$ cat config.mk
export PLATFORM = ihp-sg13g2
export DESIGN_NAME = dom_clk_rst_seq_flat
export DESIGN_NICKNAME = d
export VERILOG_FILES = /design/src/rtl/dom_clk_rst_seq_pkg.sv /design/src/rtl/dom_clk_rst_seq_if.sv /design/src/rtl/dom_clk_rst_seq_ch.sv /design/src/rtl/dom_clk_rst_seq.sv /design/src/flat_wrapper.sv
export SDC_FILE = /design/constraint.sdc
export NUM_CORES = 1
export LEC_CHECK = 0
export BUFFER_PORTS_ARGS = -buffer_cell sg13g2_buf_4
export CAP_MARGIN = 20
export CORE_UTILIZATION = 60
export DETAILED_ROUTE_END_ITERATION = 7
export GPL_TIMING_DRIVEN = 0
export HOLD_SLACK_MARGIN = 0.1
export PLACE_DENSITY = 0.83
export REMOVE_ABC_BUFFERS = 1
export SLEW_MARGIN = 20
export SYNTH_ARGS = -nofsm -noshare
export SYNTH_HDL_FRONTEND = slang
export SYNTH_SLANG_ARGS = --single-unit
$ cat constraint.sdc
create_clock -name ref_clk_i -period 3.8 [get_ports ref_clk_i]
set_input_delay 0.38 -clock ref_clk_i [delete_from_list [all_inputs] [get_ports ref_clk_i]]
set_output_delay 0.38 -clock ref_clk_i [all_outputs]
set_load 0.05 [all_outputs]
$ cat src/rtl/dom_clk_rst_seq_pkg.sv
// Purpose : shared types for the N-domain clock/reset sequencer.
// Latency : n/a (types, constants and a pure decode function).
// Backpressure: n/a.
package dom_clk_rst_seq_pkg;

  localparam int STATE_W = 3;

  typedef enum logic [STATE_W-1:0] {
    OFF      = 3'd0,
    PLL_ON   = 3'd1,
    RST_HOLD = 3'd2,
    RUN      = 3'd3,
    STOP     = 3'd4,
    FAULT    = 3'd5
  } dom_seq_state_e;

  typedef struct packed {
    logic pll_en;
    logic clk_en;
    logic arst_n;
    logic busy;
  } dom_out_t;

  // Output levels that go with each state. RST_HOLD and STOP share one
  // pattern: the clock runs while the domain reset is held asserted.
  function automatic dom_out_t state_decode(input dom_seq_state_e st);
    dom_out_t o;
    o = '0;
    case (st)
      PLL_ON:   o = '{pll_en: 1'b1, clk_en: 1'b0, arst_n: 1'b0, busy: 1'b1};
      RST_HOLD: o = '{pll_en: 1'b1, clk_en: 1'b1, arst_n: 1'b0, busy: 1'b1};
      RUN:      o = '{pll_en: 1'b1, clk_en: 1'b1, arst_n: 1'b1, busy: 1'b0};
      STOP:     o = '{pll_en: 1'b1, clk_en: 1'b1, arst_n: 1'b0, busy: 1'b1};
      default:  o = '0;
    endcase
    return o;
  endfunction

endpackage

$ cat src/rtl/dom_clk_rst_seq_if.sv
// Purpose : per-domain request/lock/status bundle between the control
//           register block (master) and the sequencer (slave).
// Ports   : en_req_i, pll_lock_i, err_clr_i into the sequencer;
//           pll_en_o, clk_en_o, arst_n_o, busy_o, err_o, state_o out of it.
interface dom_clk_rst_seq_if
  import dom_clk_rst_seq_pkg::*;
#(
  parameter int NUM_DOM = 4
);
  logic [NUM_DOM-1:0]         en_req_i;
  logic [NUM_DOM-1:0]         pll_lock_i;
  logic [NUM_DOM-1:0]         err_clr_i;
  logic [NUM_DOM-1:0]         pll_en_o;
  logic [NUM_DOM-1:0]         clk_en_o;
  logic [NUM_DOM-1:0]         arst_n_o;
  logic [NUM_DOM-1:0]         busy_o;
  logic [NUM_DOM-1:0]         err_o;
  logic [STATE_W*NUM_DOM-1:0] state_o;

  modport master (
    output en_req_i, pll_lock_i, err_clr_i,
    input  pll_en_o, clk_en_o, arst_n_o, busy_o, err_o, state_o
  );

  modport slave (
    input  en_req_i, pll_lock_i, err_clr_i,
    output pll_en_o, clk_en_o, arst_n_o, busy_o, err_o, state_o
  );
endinterface

$ cat src/rtl/dom_clk_rst_seq_ch.sv
// Purpose : one domain channel: sequencing FSM, cycle counter, sticky
//           lock-timeout flag and optional lock qualifier
//           (DOM_SEQ_LOCK_FILTER_EN).
// Ports   : clk/rst; req_eff, pll_lock, err_clr in; pll_en, clk_en,
//           arst_n, busy, err, state out. All outputs registered.
module dom_seq_ch
  import dom_clk_rst_seq_pkg::*;
#(
  parameter int RST_HOLD_CYC    = 16,
  parameter int LOCK_TIMEOUT    = 4096,
  parameter int CNT_W           = 16,
  parameter int LOCK_STABLE_CYC = 8
) (
  input  logic           clk,
  input  logic           rst,
  input  logic           req_eff,
  input  logic           pll_lock,
  input  logic           err_clr,
  output logic           pll_en,
  output logic           clk_en,
  output logic           arst_n,
  output logic           busy,
  output logic           err,
  output dom_seq_state_e state
);

  localparam logic [CNT_W-1:0] HOLD_LAST = CNT_W'(RST_HOLD_CYC - 1);
  localparam logic [CNT_W-1:0] TO_LAST   = CNT_W'(LOCK_TIMEOUT - 1);

  dom_seq_state_e   state_q, state_d;
  logic [CNT_W-1:0] cnt_q, cnt_d;
  logic             err_q, err_d;
  dom_out_t         out_q;
  logic             lock_ok;

`ifdef DOM_SEQ_LOCK_FILTER_EN
  localparam int FLT_W = $clog2(LOCK_STABLE_CYC + 1);
  localparam logic [FLT_W-1:0] FLT_SAT = FLT_W'(LOCK_STABLE_CYC);

  logic [FLT_W-1:0] flt_q;

  // Count consecutive high samples, saturating; a low sample restarts.
  always_ff @(posedge clk) begin
    if (rst || !pll_lock) begin
      flt_q <= '0;
    end else if (flt_q != FLT_SAT) begin
      flt_q <= flt_q + 1'b1;
    end
  end

  // Gating with the raw bit makes loss of lock take effect immediately.
  assign lock_ok = pll_lock & (flt_q == FLT_SAT);
`else
  // No qualifier in this build; the parameter stays on the port list so
  // both builds share one instantiation.
  localparam int unused_lock_stable_cyc = LOCK_STABLE_CYC;
  assign lock_ok = pll_lock;
`endif

  always_comb begin
    state_d = state_q;
    cnt_d   = '0;
    err_d   = err_q;
    case (state_q)
      OFF: begin
        if (req_eff) state_d = PLL_ON;
      end
      PLL_ON: begin
        cnt_d = cnt_q + 1'b1;
        // Abort beats lock, lock beats timeout.
        if (!req_eff) begin
          state_d = OFF;
          cnt_d   = '0;
        end else if (lock_ok) begin
          state_d = RST_HOLD;
          cnt_d   = '0;
        end else if (cnt_q == TO_LAST) begin
          state_d = FAULT;
          cnt_d   = '0;
        end
      end
      RST_HOLD: begin
        cnt_d = cnt_q + 1'b1;
        if (!req_eff) begin
          state_d = OFF;
          cnt_d   = '0;
        end else if (!lock_ok) begin
          state_d = PLL_ON;
          cnt_d   = '0;
        end else if (cnt_q == HOLD_LAST) begin
          state_d = RUN;
          cnt_d   = '0;
        end
      end
      RUN: begin
        if (!req_eff)      state_d = STOP;
        else if (!lock_ok) state_d = PLL_ON;
      end
      STOP: begin
        // Runs to completion regardless of request or lock.
        cnt_d = cnt_q + 1'b1;
        if (cnt_q == HOLD_LAST) begin
          state_d = OFF;
          cnt_d   = '0;
        end
      end
      FAULT: begin
        if (!req_eff) state_d = OFF;
      end
      default: state_d = OFF;
    endcase

    // Entry into FAULT sets the flag even if a clear arrives the same cycle.
    if (state_d == FAULT && state_q != FAULT) err_d = 1'b1;
    else if (err_clr)                         err_d = 1'b0;
  end

  always_ff @(posedge clk) begin
    if (rst) begin
      state_q <= OFF;
      cnt_q   <= '0;
      err_q   <= 1'b0;
      out_q   <= '0;
    end else begin
      state_q <= state_d;
      cnt_q   <= cnt_d;
      err_q   <= err_d;
      // Decode from next state so outputs move on the same edge as state.
      out_q   <= state_decode(state_d);
    end
  end

  assign pll_en = out_q.pll_en;
  assign clk_en = out_q.clk_en;
  assign arst_n = out_q.arst_n;
  assign busy   = out_q.busy;
  assign err    = err_q;
  assign state  = state_q;

endmodule

$ cat src/rtl/dom_clk_rst_seq.sv
// Purpose : N-domain clock/reset sequencer; one dom_seq_ch per domain,
//           domains 1.. optionally gated on domain 0 being in RUN.
// Ports   : ref_clk_i, glb_rst_i (sync, active-high); bus (slave modport)
//           carries requests/locks/clears in, enables/resets/status out.
//           Optional lock qualifier: DOM_SEQ_LOCK_FILTER_EN.
module dom_clk_rst_seq
  import dom_clk_rst_seq_pkg::*;
#(
  parameter int NUM_DOM         = 4,
  parameter int RST_HOLD_CYC    = 16,
  parameter int LOCK_TIMEOUT    = 4096,
  parameter int CNT_W           = 16,
  parameter int GATE_ON_DOM0    = 1,
  parameter int LOCK_STABLE_CYC = 8
) (
  input logic              ref_clk_i,
  input logic              glb_rst_i,
  dom_clk_rst_seq_if.slave bus
);

  logic [NUM_DOM-1:0] req_eff;
  dom_seq_state_e     state [NUM_DOM];
  logic               run0;

  // Registered state, so a domain-0 exit reaches gated domains one
  // cycle later.
  assign run0 = (state[0] == RUN);

  for (genvar i = 0; i < NUM_DOM; i++) begin : g_dom
    if (i == 0) begin : g_root
      assign req_eff[i] = bus.en_req_i[i];
    end else begin : g_gated
      assign req_eff[i] = bus.en_req_i[i] & ((GATE_ON_DOM0 != 0) ? run0 : 1'b1);
    end

    dom_seq_ch #(
      .RST_HOLD_CYC   (RST_HOLD_CYC),
      .LOCK_TIMEOUT   (LOCK_TIMEOUT),
      .CNT_W          (CNT_W),
      .LOCK_STABLE_CYC(LOCK_STABLE_CYC)
    ) u_ch (
      .clk     (ref_clk_i),
      .rst     (glb_rst_i),
      .req_eff (req_eff[i]),
      .pll_lock(bus.pll_lock_i[i]),
      .err_clr (bus.err_clr_i[i]),
      .pll_en  (bus.pll_en_o[i]),
      .clk_en  (bus.clk_en_o[i]),
      .arst_n  (bus.arst_n_o[i]),
      .busy    (bus.busy_o[i]),
      .err     (bus.err_o[i]),
      .state   (state[i])
    );

    assign bus.state_o[STATE_W*i +: STATE_W] = state[i];
  end

endmodule

$ cat src/flat_wrapper.sv
// flat-port wrapper written by rule: the top's interface ports become plain ports
module dom_clk_rst_seq_flat import dom_clk_rst_seq_pkg::*;
#(
  parameter int NUM_DOM         = 4,
  parameter int RST_HOLD_CYC    = 16,
  parameter int LOCK_TIMEOUT    = 4096,
  parameter int CNT_W           = 16,
  parameter int GATE_ON_DOM0    = 1,
  parameter int LOCK_STABLE_CYC = 8
)
  (ref_clk_i, glb_rst_i, bus_en_req_i, bus_pll_lock_i, bus_err_clr_i, bus_pll_en_o, bus_clk_en_o, bus_arst_n_o, bus_busy_o, bus_err_o, bus_state_o);
  dom_clk_rst_seq_if #(.NUM_DOM(NUM_DOM)) bus_i ();
  input logic ref_clk_i;
  input logic glb_rst_i;
  input wire logic [$bits(bus_i.en_req_i)-1:0] bus_en_req_i;
  input wire logic [$bits(bus_i.pll_lock_i)-1:0] bus_pll_lock_i;
  input wire logic [$bits(bus_i.err_clr_i)-1:0] bus_err_clr_i;
  output wire logic [$bits(bus_i.pll_en_o)-1:0] bus_pll_en_o;
  output wire logic [$bits(bus_i.clk_en_o)-1:0] bus_clk_en_o;
  output wire logic [$bits(bus_i.arst_n_o)-1:0] bus_arst_n_o;
  output wire logic [$bits(bus_i.busy_o)-1:0] bus_busy_o;
  output wire logic [$bits(bus_i.err_o)-1:0] bus_err_o;
  output wire logic [$bits(bus_i.state_o)-1:0] bus_state_o;
  assign bus_i.en_req_i = bus_en_req_i;
  assign bus_i.pll_lock_i = bus_pll_lock_i;
  assign bus_i.err_clr_i = bus_err_clr_i;
  assign bus_pll_en_o = bus_i.pll_en_o;
  assign bus_clk_en_o = bus_i.clk_en_o;
  assign bus_arst_n_o = bus_i.arst_n_o;
  assign bus_busy_o = bus_i.busy_o;
  assign bus_err_o = bus_i.err_o;
  assign bus_state_o = bus_i.state_o;
  dom_clk_rst_seq #(.NUM_DOM(NUM_DOM), .RST_HOLD_CYC(RST_HOLD_CYC), .LOCK_TIMEOUT(LOCK_TIMEOUT), .CNT_W(CNT_W), .GATE_ON_DOM0(GATE_ON_DOM0), .LOCK_STABLE_CYC(LOCK_STABLE_CYC)) u_core (.ref_clk_i(ref_clk_i), .glb_rst_i(glb_rst_i), .bus(bus_i));
endmodule
==> flow_summary.json, run 1 <==
{
  "status": "finished with violations",
  "violations": "fanout limit",
  "track_usage_pct": 7.72,
  "first_pass_iters": 4,
  "cts_max_level": 4,
  "grt_pass1_vias": 3943,
  "antenna_left": 0,
  "portBuffers": 45,
  "fin_ws_ns": 2.14,
  "crit_path_max_fanout": 7,
  "fin_crit_sh_pct": 43.8,
  "synth_cell_types": 35,
  "num_vias": 3836,
  "clk_pin_slew_ns": 0.03,
  "antenna_found_initial": 0,
  "layout_common_cells": "dfrbpq_1, tiehi, nor2_1",
  "drv_fanout": 1,
  "nets": 691,
  "synth_comb_area_leader": "simple AND/OR/NAND/NOR gates",
  "die_h_microns": 159,
  "postSynthAreaPerCell_sq_um": 16.6,
  "drc_errors": 0,
  "max-vdd-ir-drop_mv": 2.47,
  "period_needed_ns": 1.66,
  "ys_warn_count": 1,
  "leakage_uw": 0.328,
  "r2r_setup_slack_ns": 2.14,
  "ys_seq_elements": 96,
  "drt_iter0_markers": 279,
  "io_pins": 46,
  "slew_headroom_pct": 85.4,
  "crit_path_end_kind": "register",
  "clockBufferDepth": 2,
  "clock_sink_count": 96,
  "ctsResizeCount": 0,
  "pre_cts_ws_ns": 1.85,
  "clkLatencyLatePin_ns": 0.33,
  "required_ns": 4.01,
  "synth.area.mux_share_pct": 0.412,
  "dpl.cell_count": 658,
  "routed_wl_mm": 14.0,
  "synth_xor_area_share_pct": 8.80,
  "fin_worst_skew_ns": 0.00442,
  "rsz0062_at_grt": "no",
  "die_x_microns": 159,
  "syn_inst": 556,
  "worstMarginPinSlew_ns": 0.367,
  "grt_first_pass_wirelength_mm": 23.4,
  "cts_hold_buffers": 0,
  "startpoint_type": "register",
  "drive_gt1_share_pct": 10.8,
  "p_per_area_nw_per_um2": 186,
  "taps": 0,
  "setup-violations-final": 0,
  "start_util_pct": 61.9,
  "drv_slew": 0,
  "grt-ovfl-total": 0,
  "tritoncts": "built",
  "grt_max_degree": 17,
  "gp_congestion": 0.506,
  "max_freq_mhz": 601,
  "hold_path_class": "input port to register",
  "cts_root_buf": "buf_4",
  "antenna_cells": 0,
  "finalNonFillerCells": 675,
  "yosys.area_share.simple_pct": 27.2,
  "path_class": "register to register",
  "area_delta_synth_final_pct": 14.5,
  "setup_tns_ns": 0,
  "dpl.hpwl_mm": 10.9,
  "cts_setup_buffers": 0,
  "cts-buffers-inserted": 17,
  "ys_seq_area_share_pct": 50.9,
  "coreArea_sq_um": 14900,
  "hold_viol": 0,
  "syn-cell-area_sq_um": 9240,
  "rows": 32,
  "wl_per_cell_microns": 20.7,
  "dieArea_sq_um": 25300,
  "viasPerCell": 5.68,
  "crit_arrival_ns": 1.88,
  "synth_compound_area_share_pct": 6.03,
  "drv_cap": 0
}
per-stage QoR:
step           util, %  total power (uW)  cell area, sq um  hold slack, ns
3_5_place_dp      68.3              1430             10200           0.303
5_1_grt           70.9              2030             10600           0.223
4_1_cts           70.9              1980             10600           0.225
6_report          70.9              1970             10600           0.235
3_3_place_gp      67.3              1430             10000           0.296
2_1_floorplan        -              1410              9390           0.281
flip-flops by register name (all words and copies together) (netlist names):
register	cells
u_core.g_dom.u_ch.arst_n	4
u_core.g_dom.u_ch.clk_en	4
u_core.g_dom.u_ch.cnt_q	64
u_core.g_dom.u_ch.state	12
u_core.g_dom.u_ch.err	4
u_core.g_dom.u_ch.pll_en	4
u_core.g_dom.u_ch.busy	4
per-layer routing:
layer   track usage, %  vias up  routed length, microns
Metal1               -     2071                       -
Metal2            20.4     1665                    7660
Metal3            11.4      100                    5790
Metal4           0.142        0                     538
Metal5               0        -                       0
critical path, stage by stage, from the launching register on:
cell and delay, ns:
dfrbpq_1 0.22, nand3b_1 0.34, nor2_2 0.20, mux2_1 0.21, a221oi_1 0.25, a21o_1 0.17, and4_1 0.15
synthesized netlist by cell type (all sizes together):
cell type / n / area [sq um]
dfrbpq: 96 / 4700
nor2: 93 / 679
buf: 57 / 533
xor2: 40 / 581
nand2: 30 / 218
a21oi: 29 / 269
nand3: 27 / 245
nand2b: 22 / 200
nand4: 20 / 218
nor4: 18 / 261
o21ai: 18 / 163
xnor2: 16 / 232
inv: 14 / 76.2
and4: 11 / 161
and2: 10 / 90.7
nor3: 10 / 90.7
or2: 9 / 81.6
nand3b: 8 / 102
nor2b: 8 / 76.2
and3: 6 / 76.2
a21o: 5 / 63.5
a22oi: 3 / 32.5
a221oi: 2 / 29.0
mux2: 2 / 38.1
or3: 1 / 12.7
tiehi: 1 / 7.26
power breakdown:
| part | total, uW | internal, uW | switching, uW |
|---|---|---|---|
| Clock | 555 | 317 | 238 |
| Combinational | 47.3 | 15.3 | 31.9 |
| Sequential | 1370 | 1370 | 1.26 |
| Total | 1970 | 1700 | 271 |
logic make-up after synthesis:
| kind of cell | after synthesis |
|---|---|
| XOR/XNOR | 56 |
| AND/OR/NAND/NOR | 273 |
| buffers and inverters | 71 |
| multiplexers | 2 |
| other | 1 |
| AO/OA/AOI/OAI | 57 |
| flip-flops | 96 |
worst paths after layout:
| kind | startpoint | end | cells past startpoint |
|---|---|---|---|
| hold / removal | bus_en_req_i[0] | u_core.g_dom[0].u_ch.arst_n$_SDFF_PP0_ | 3 |
| hold reg to reg | u_core.g_dom[1].u_ch.cnt_q[0]$_SDFF_PP0_ | u_core.g_dom[1].u_ch.cnt_q[0]$_SDFF_PP0_ | 1 |
| setup reg to reg | u_core.g_dom[0].u_ch.state[0]$_SDFF_PP0_ | u_core.g_dom[2].u_ch.busy$_SDFF_PP0_ | 6 |
| setup / recovery | u_core.g_dom[0].u_ch.state[0]$_SDFF_PP0_ | u_core.g_dom[2].u_ch.busy$_SDFF_PP0_ | 6 |
cell type report:
cell class / instances / area, sq um
Multi-Input combinational cell: 388 / 3920
Sequential cell: 96 / 4700
Fill cell: 686 / 4340
Tie cell: 96 / 697
Inverter: 14 / 76.2
Timing Repair Buffer: 64 / 791
Clock buffer: 17 / 392
Note: power is estimated with default switching activity, not from simulation.
==> inputs of run 2 (changes only) <==
CORE_UTILIZATION = 59   (was 60)
PLACE_DENSITY = 0.81   (was 0.83)
clock period = 1.7 ns   (was 3.8 ns; I/O delays follow)
==> run 2 against run 1 <==
  * The run still ends with fanout limit unresolved
  * Flip-flop and latch count is the same
  * Combinational power increased by 150%
  * Die area up 1.3%
  * Total power increased by 120%
  * Maximum frequency increased by 5.4%
  * Clock-buffer cell count unchanged
  * Non-clock buffer count grew 17
  * Setup slack worse by 2.0 ns
  * Hold slack worse by 0.094 ns
  * Clock skew down 0.0014 ns
  * Sequential power rose by 120%
  * Largest cell class unchanged
==> flow_summary.json, run 2 (same netlist as run 1, synthesis figures left out) <==
{
  "cp_cell_sequence": "buf_1, nor2b_2, nand4_1, a21oi_1, o21ai_1, buf_1, buf_1, nor2_1",
  "setup-violations-final": 0,
  "r2r-end": "u_core.g_dom[2].u_ch.cnt_q[9]$_SDFF_PP0_",
  "clkLatencyLatePin_ns": 0.34,
  "min-delay-start": "bus_en_req_i[2]",
  "grt_first_pass_wirelength_mm": 23.8,
  "antenna_cells": 0,
  "taps": 0,
  "largest_reg_flops": 64,
  "slew_headroom_pct": 86.5,
  "rows": 32,
  "gp_congestion": 0.486,
  "holdPathStages": 4,
  "drv_cap": 0,
  "cts_root_buf": "buf_4",
  "num_vias": 3932,
  "switching_share_pct": 13.7,
  "area_delta_synth_final_pct": 16.9,
  "clockPowerShare_pct": 28.0,
  "dpl.hpwl_mm": 11.0,
  "routed_wl_mm": 14.4,
  "portBuffers": 45,
  "fin_worst_skew_ns": 0.00302,
  "tritoncts": "built",
  "critPathSlowestCell": "nor2b_2",
  "first_pass_iters": 5,
  "whs_endpoint": "u_core.g_dom[2].u_ch.arst_n$_SDFF_PP0_",
  "max-vdd-ir-drop_mv": 5.05,
  "cts_max_level": 4,
  "dieArea_sq_um": 25600,
  "clock_sink_count": 96,
  "crit_arrival_ns": 1.79,
  "layout_common_cells": "dfrbpq_1, tiehi, nor2_1",
  "clockBufferDepth": 2,
  "max_freq_mhz": 633,
  "violations": "fanout limit",
  "slowest_delay_ns": 0.22,
  "p_per_area_nw_per_um2": 409,
  "crit_top_cell": "buf_1",
  "intPower_uw": 3810,
  "track_usage_pct": 7.86,
  "period_needed_ns": 1.58,
  "r2r_setup_slack_ns": 0.12,
  "wl_metal2_mm": 8.00,
  "crit_path_end_kind": "register",
  "worstMarginPinSlew_ns": 0.338,
  "dr_wl_metal3_mm": 5.71,
  "regMostFlops": "u_core.g_dom.u_ch.cnt_q",
  "clk_pin_slew_ns": 0.04,
  "p_switching_uw": 604,
  "required_ns": 1.91,
  "antenna_left": 0,
  "r2r-start": "u_core.g_dom[0].u_ch.state[1]$_SDFF_PP0_",
  "start_util_pct": 61.2,
  "grt-ovfl-total": 0,
  "fin_util_pct": 71.6,
  "drt_iter0_markers": 264,
  "path_class": "register to register",
  "r2r_cells": 8,
  "nets": 708,
  "power.share.sequential_pct": 69.3,
  "leakage_uw": 0.330,
  "antenna_found_initial": 0,
  "hold_slack_ns": 0.141,
  "hold_path_class": "input port to register",
  "drv_slew": 0,
  "grt_pass1_vias": 3867,
  "viasPerCell": 5.68,
  "comb_power_share_pct": 2.7,
  "coreArea_sq_um": 15100,
  "dr_wl_metal4_microns": 671,
  "wl_per_cell_microns": 20.8,
  "die_h_microns": 160,
  "hold_viol": 0,
  "grt_max_degree": 17,
  "crit_path_max_fanout": 8,
  "drive_gt1_share_pct": 10.8,
  "cts-buffers-inserted": 17,
  "fin_crit_sh_pct": 92.9,
  "drc_errors": 0,
  "startpoint_type": "register",
  "status": "finished with violations",
  "io_pins": 46,
  "drv_fanout": 1,
  "die_x_microns": 160,
  "fillers": 666
}
-- run 2: cell count changes in the layout (fill, tap and decap cells not counted) --
cell and delta:
dlygate4sd3_1 +10, buf_4 +1, buf_2 +1, buf_1 +5
-- run 2: metal layers --
layer   part of all wire, %  track usage [%]
Metal3                   40             11.2
Metal4                  4.7           0.0882
Metal2                   56             21.4
Metal5                0.090                0
-- run 2: cell type report --
| cell class | instances | area [sq um] | share of cell area, % |
|---|---|---|---|
| multi-input combinational | 388 | 3920 | 36.3 |
| inverter | 14 | 76.2 | 0.706 |
| sequential | 96 | 4700 | 43.5 |
| clock buffer | 17 | 392 | 3.63 |
| tie | 96 | 697 | 6.45 |
| timing repair buffer | 81 | 1010 | 9.39 |
-- run 2: power by group through the flow --
stage	combinational, uW	sequential (uW)	clock (uW)
4_1_cts	115	3060	1270
6_report	118	3060	1240
3_5_place_dp	103	3100	0
3_3_place_gp	93.8	3100	0
5_1_grt	132	3060	1360
2_1_floorplan	45.6	3110	0
-- run 2: worst max path at each step --
stage	start	to
2_1_floorplan	u_core.g_dom[0].u_ch.state[0]$_SDFF_PP0_	u_core.g_dom[2].u_ch.busy$_SDFF_PP0_
4_1_cts	u_core.g_dom[0].u_ch.state[0]$_SDFF_PP0_	u_core.g_dom[2].u_ch.busy$_SDFF_PP0_
6_report	u_core.g_dom[0].u_ch.state[1]$_SDFF_PP0_	u_core.g_dom[2].u_ch.cnt_q[9]$_SDFF_PP0_
5_1_grt	u_core.g_dom[0].u_ch.state[1]$_SDFF_PP0_	u_core.g_dom[2].u_ch.cnt_q[8]$_SDFF_PP0_
3_5_place_dp	u_core.g_dom[0].u_ch.state[2]$_SDFF_PP0_	u_core.g_dom[2].u_ch.busy$_SDFF_PP0_
3_3_place_gp	u_core.g_dom[0].u_ch.state[0]$_SDFF_PP0_	u_core.g_dom[2].u_ch.busy$_SDFF_PP0_
-- run 2: through the flow --
step	setup TNS, ns	area [sq um]	power (uW)	setup slack, ns	cells
5_1_grt	-0.0111	10800	4550	-0.00674	692
6_report	0	10800	4420	0.120	692
3_5_place_dp	0	10200	3200	0.0299	659
2_1_floorplan	0	9390	3150	0.0777	594
3_3_place_gp	-0.0404	10000	3190	-0.0404	639
4_1_cts	0	10700	4450	0.0315	686
-- run 2: worst max-delay path: cells and delay by family, from the launching register on --
kind | cells | cell delay [ns]
buffers and inverters | 3 | 0.52
and+or+nand+nor | 3 | 0.51
AOI/OAI and AO/OA | 2 | 0.23
DFF | 1 | 0.19
-- run 2: repair_timing --
action | 4_1_cts | 5_1_grt
setup endpoints to repair | 0 | 20
setup buffers | 0 | 6
hold buffers | 10 | 0
gates resized for setup | 0 | 1
endpoints found under the hold margin | 9 | 0
==> inputs of run 3 (changes only) <==
PLACE_DENSITY = 0.92   (was 0.81)
SLEW_MARGIN = 30   (was 20)
==> run 3 against run 2 <==
  * The flow still finishes with violations (fanout limit)
  * Non-clock buffer count shrank 2
  * Maximum frequency is 0.66% higher
  * Clock power barely moved
  * Critical path depth decreased by 2
  * Cell count shrank 0.29%
  * Total power about the same
  * First-iteration DRC count rose by 79%
  * Clock-buffer cell count unchanged
  * Final area decreased by 0.15%
  * Critical path type unchanged
==> flow_summary.json, run 3 (same netlist as run 1, synthesis figures left out) <==
{
  "grt_first_pass_wirelength_mm": 25.6,
  "area_delta_synth_final_pct": 16.7,
  "cts_max_level": 4,
  "leakage_uw": 0.334,
  "track_usage_pct": 8.51,
  "p_switching_uw": 602,
  "crit_top_cell": "buf_1",
  "drv_cap": 0,
  "grt-ovfl-total": 0,
  "tritoncts": "built",
  "io_pins": 46,
  "hold_viol": 0,
  "hold_path_class": "input port to register",
  "largest_reg_flops": 64,
  "grt_pass1_vias": 4052,
  "clock_sink_count": 96,
  "dr_wl_metal4_microns": 891,
  "start_util_pct": 61.2,
  "routed_wl_mm": 15.6,
  "fin_worst_skew_ns": 0.00555,
  "power.share.sequential_pct": 69.4,
  "gp_congestion": 0.478,
  "drv_slew": 0,
  "layout_common_cells": "dfrbpq_1, tiehi, nor2_1",
  "antenna_left": 0,
  "antenna_cells": 0,
  "regMostFlops": "u_core.g_dom.u_ch.cnt_q",
  "drt_iter0_markers": 472,
  "fin_crit_sh_pct": 92.3,
  "drv_fanout": 1,
  "status": "finished with violations",
  "finalPower_uw": 4420,
  "setup-violations-final": 0,
  "path_class": "register to register",
  "rows": 32,
  "dr_wl_metal3_mm": 6.07,
  "intPower_uw": 3810,
  "critPathSlowestCell": "dlygate4sd3_1",
  "switching_share_pct": 13.6,
  "dieArea_sq_um": 25600,
  "num_vias": 4117,
  "worstMarginPinSlew_ns": 0.344,
  "cp_cell_sequence": "buf_1, nor2b_2, nand4_1, buf_1, nor4_1, dlygate4sd3_1",
  "max-vdd-ir-drop_mv": 15.3,
  "first_pass_iters": 5,
  "fin_util_pct": 71.4,
  "grt_max_degree": 17,
  "slowest_delay_ns": 0.42,
  "wl_metal2_mm": 8.64,
  "crit_path_end_kind": "register",
  "fin_area_sq_um": 10800,
  "clockPowerShare_pct": 27.9,
  "drc_errors": 0,
  "max_freq_mhz": 637,
  "period_needed_ns": 1.57,
  "crit_path_max_fanout": 8,
  "comb_power_share_pct": 2.7,
  "die_h_microns": 160,
  "taps": 0,
  "p_per_area_nw_per_um2": 409,
  "cts_root_buf": "buf_4",
  "fin_ws_ns": 0.131,
  "slew_headroom_pct": 86.3,
  "required_ns": 1.92,
  "antenna_found_initial": 0,
  "startpoint_type": "register",
  "portBuffers": 45,
  "dpl.hpwl_mm": 11.6,
  "placed_area_sq_um": 10200,
  "violations": "fanout limit",
  "coreArea_sq_um": 15100,
  "nets": 706,
  "highest_layer": "Metal5",
  "drive_gt1_share_pct": 11.2,
  "viasPerCell": 5.97,
  "hold_slack_ns": 0.142,
  "cts-buffers-inserted": 17,
  "pre_cts_ws_ns": 0.000394,
  "crit_arrival_ns": 1.79,
  "clk_pin_slew_ns": 0.04,
  "die_x_microns": 160,
  "wl_per_cell_microns": 22.6,
  "clockBufferDepth": 2,
  "clkLatencyLatePin_ns": 0.34
}
[run 3: power groups by stage]
stage / clock, uW / sequential [uW] / combinational [uW]
2_1_floorplan: 0 / 3110 / 45.6
3_3_place_gp: 0 / 3100 / 92.5
3_5_place_dp: 0 / 3100 / 102
4_1_cts: 1270 / 3060 / 115
5_1_grt: 1340 / 3060 / 134
6_report: 1230 / 3060 / 121
[run 3: repair_timing]
action                                  4_1_cts  5_1_grt
hold endpoints to repair                      9        0
endpoints found under the setup margin        1       16
hold buffers                                 10        0
pin swaps                                     1        1
setup buffers                                 3        1
resized for setup                             0        3
[run 3: worst paths after layout]
path                                            start                                  endpoint  slack, ns  cells past startpoint
max          u_core.g_dom[0].u_ch.state[2]$_SDFF_PP0_  u_core.g_dom[2].u_ch.state[1]$_SDFF_PP0_       0.13                      6
min                                 bus_pll_lock_i[2]    u_core.g_dom[2].u_ch.arst_n$_SDFF_PP0_       0.14                      4
max reg2reg  u_core.g_dom[0].u_ch.state[2]$_SDFF_PP0_  u_core.g_dom[2].u_ch.state[1]$_SDFF_PP0_       0.13                      6
min reg2reg     u_core.g_dom[3].u_ch.err$_SDFFE_PP0P_     u_core.g_dom[3].u_ch.err$_SDFFE_PP0P_       0.31                      2
[run 3: layout make-up]
cell class / count / area, sq um
flip-flops and latches: 96 / 4700
fillers: 661 / 4310
multi-input cells: 388 / 3920
repair buffers: 79 / 998
tie cells: 96 / 697
clock buffers: 17 / 392
inverters: 14 / 76.2
[run 3: per-stage QoR]
| stage | cells | TNS (ns) |
|---|---|---|
| floorplan | 594 | 0 |
| finish | 690 | 0 |
| global route | 690 | -0.00121 |
| global placement | 639 | -0.107 |
| CTS | 689 | 0 |
| detailed placement | 659 | 0 |
[run 3: layer usage]
metal	vias up	track usage [%]
Metal1	2100	-
Metal2	1825	23.7
Metal3	187	11.6
Metal4	5	0.247
Metal5	-	0
[run 3: critical path: cells and delay by family, from the launching register on]
kind	cells	cell delay [ns]
flip-flops	1	0.22
AND/OR/NAND/NOR	3	0.53
buffers and inverters	3	0.70
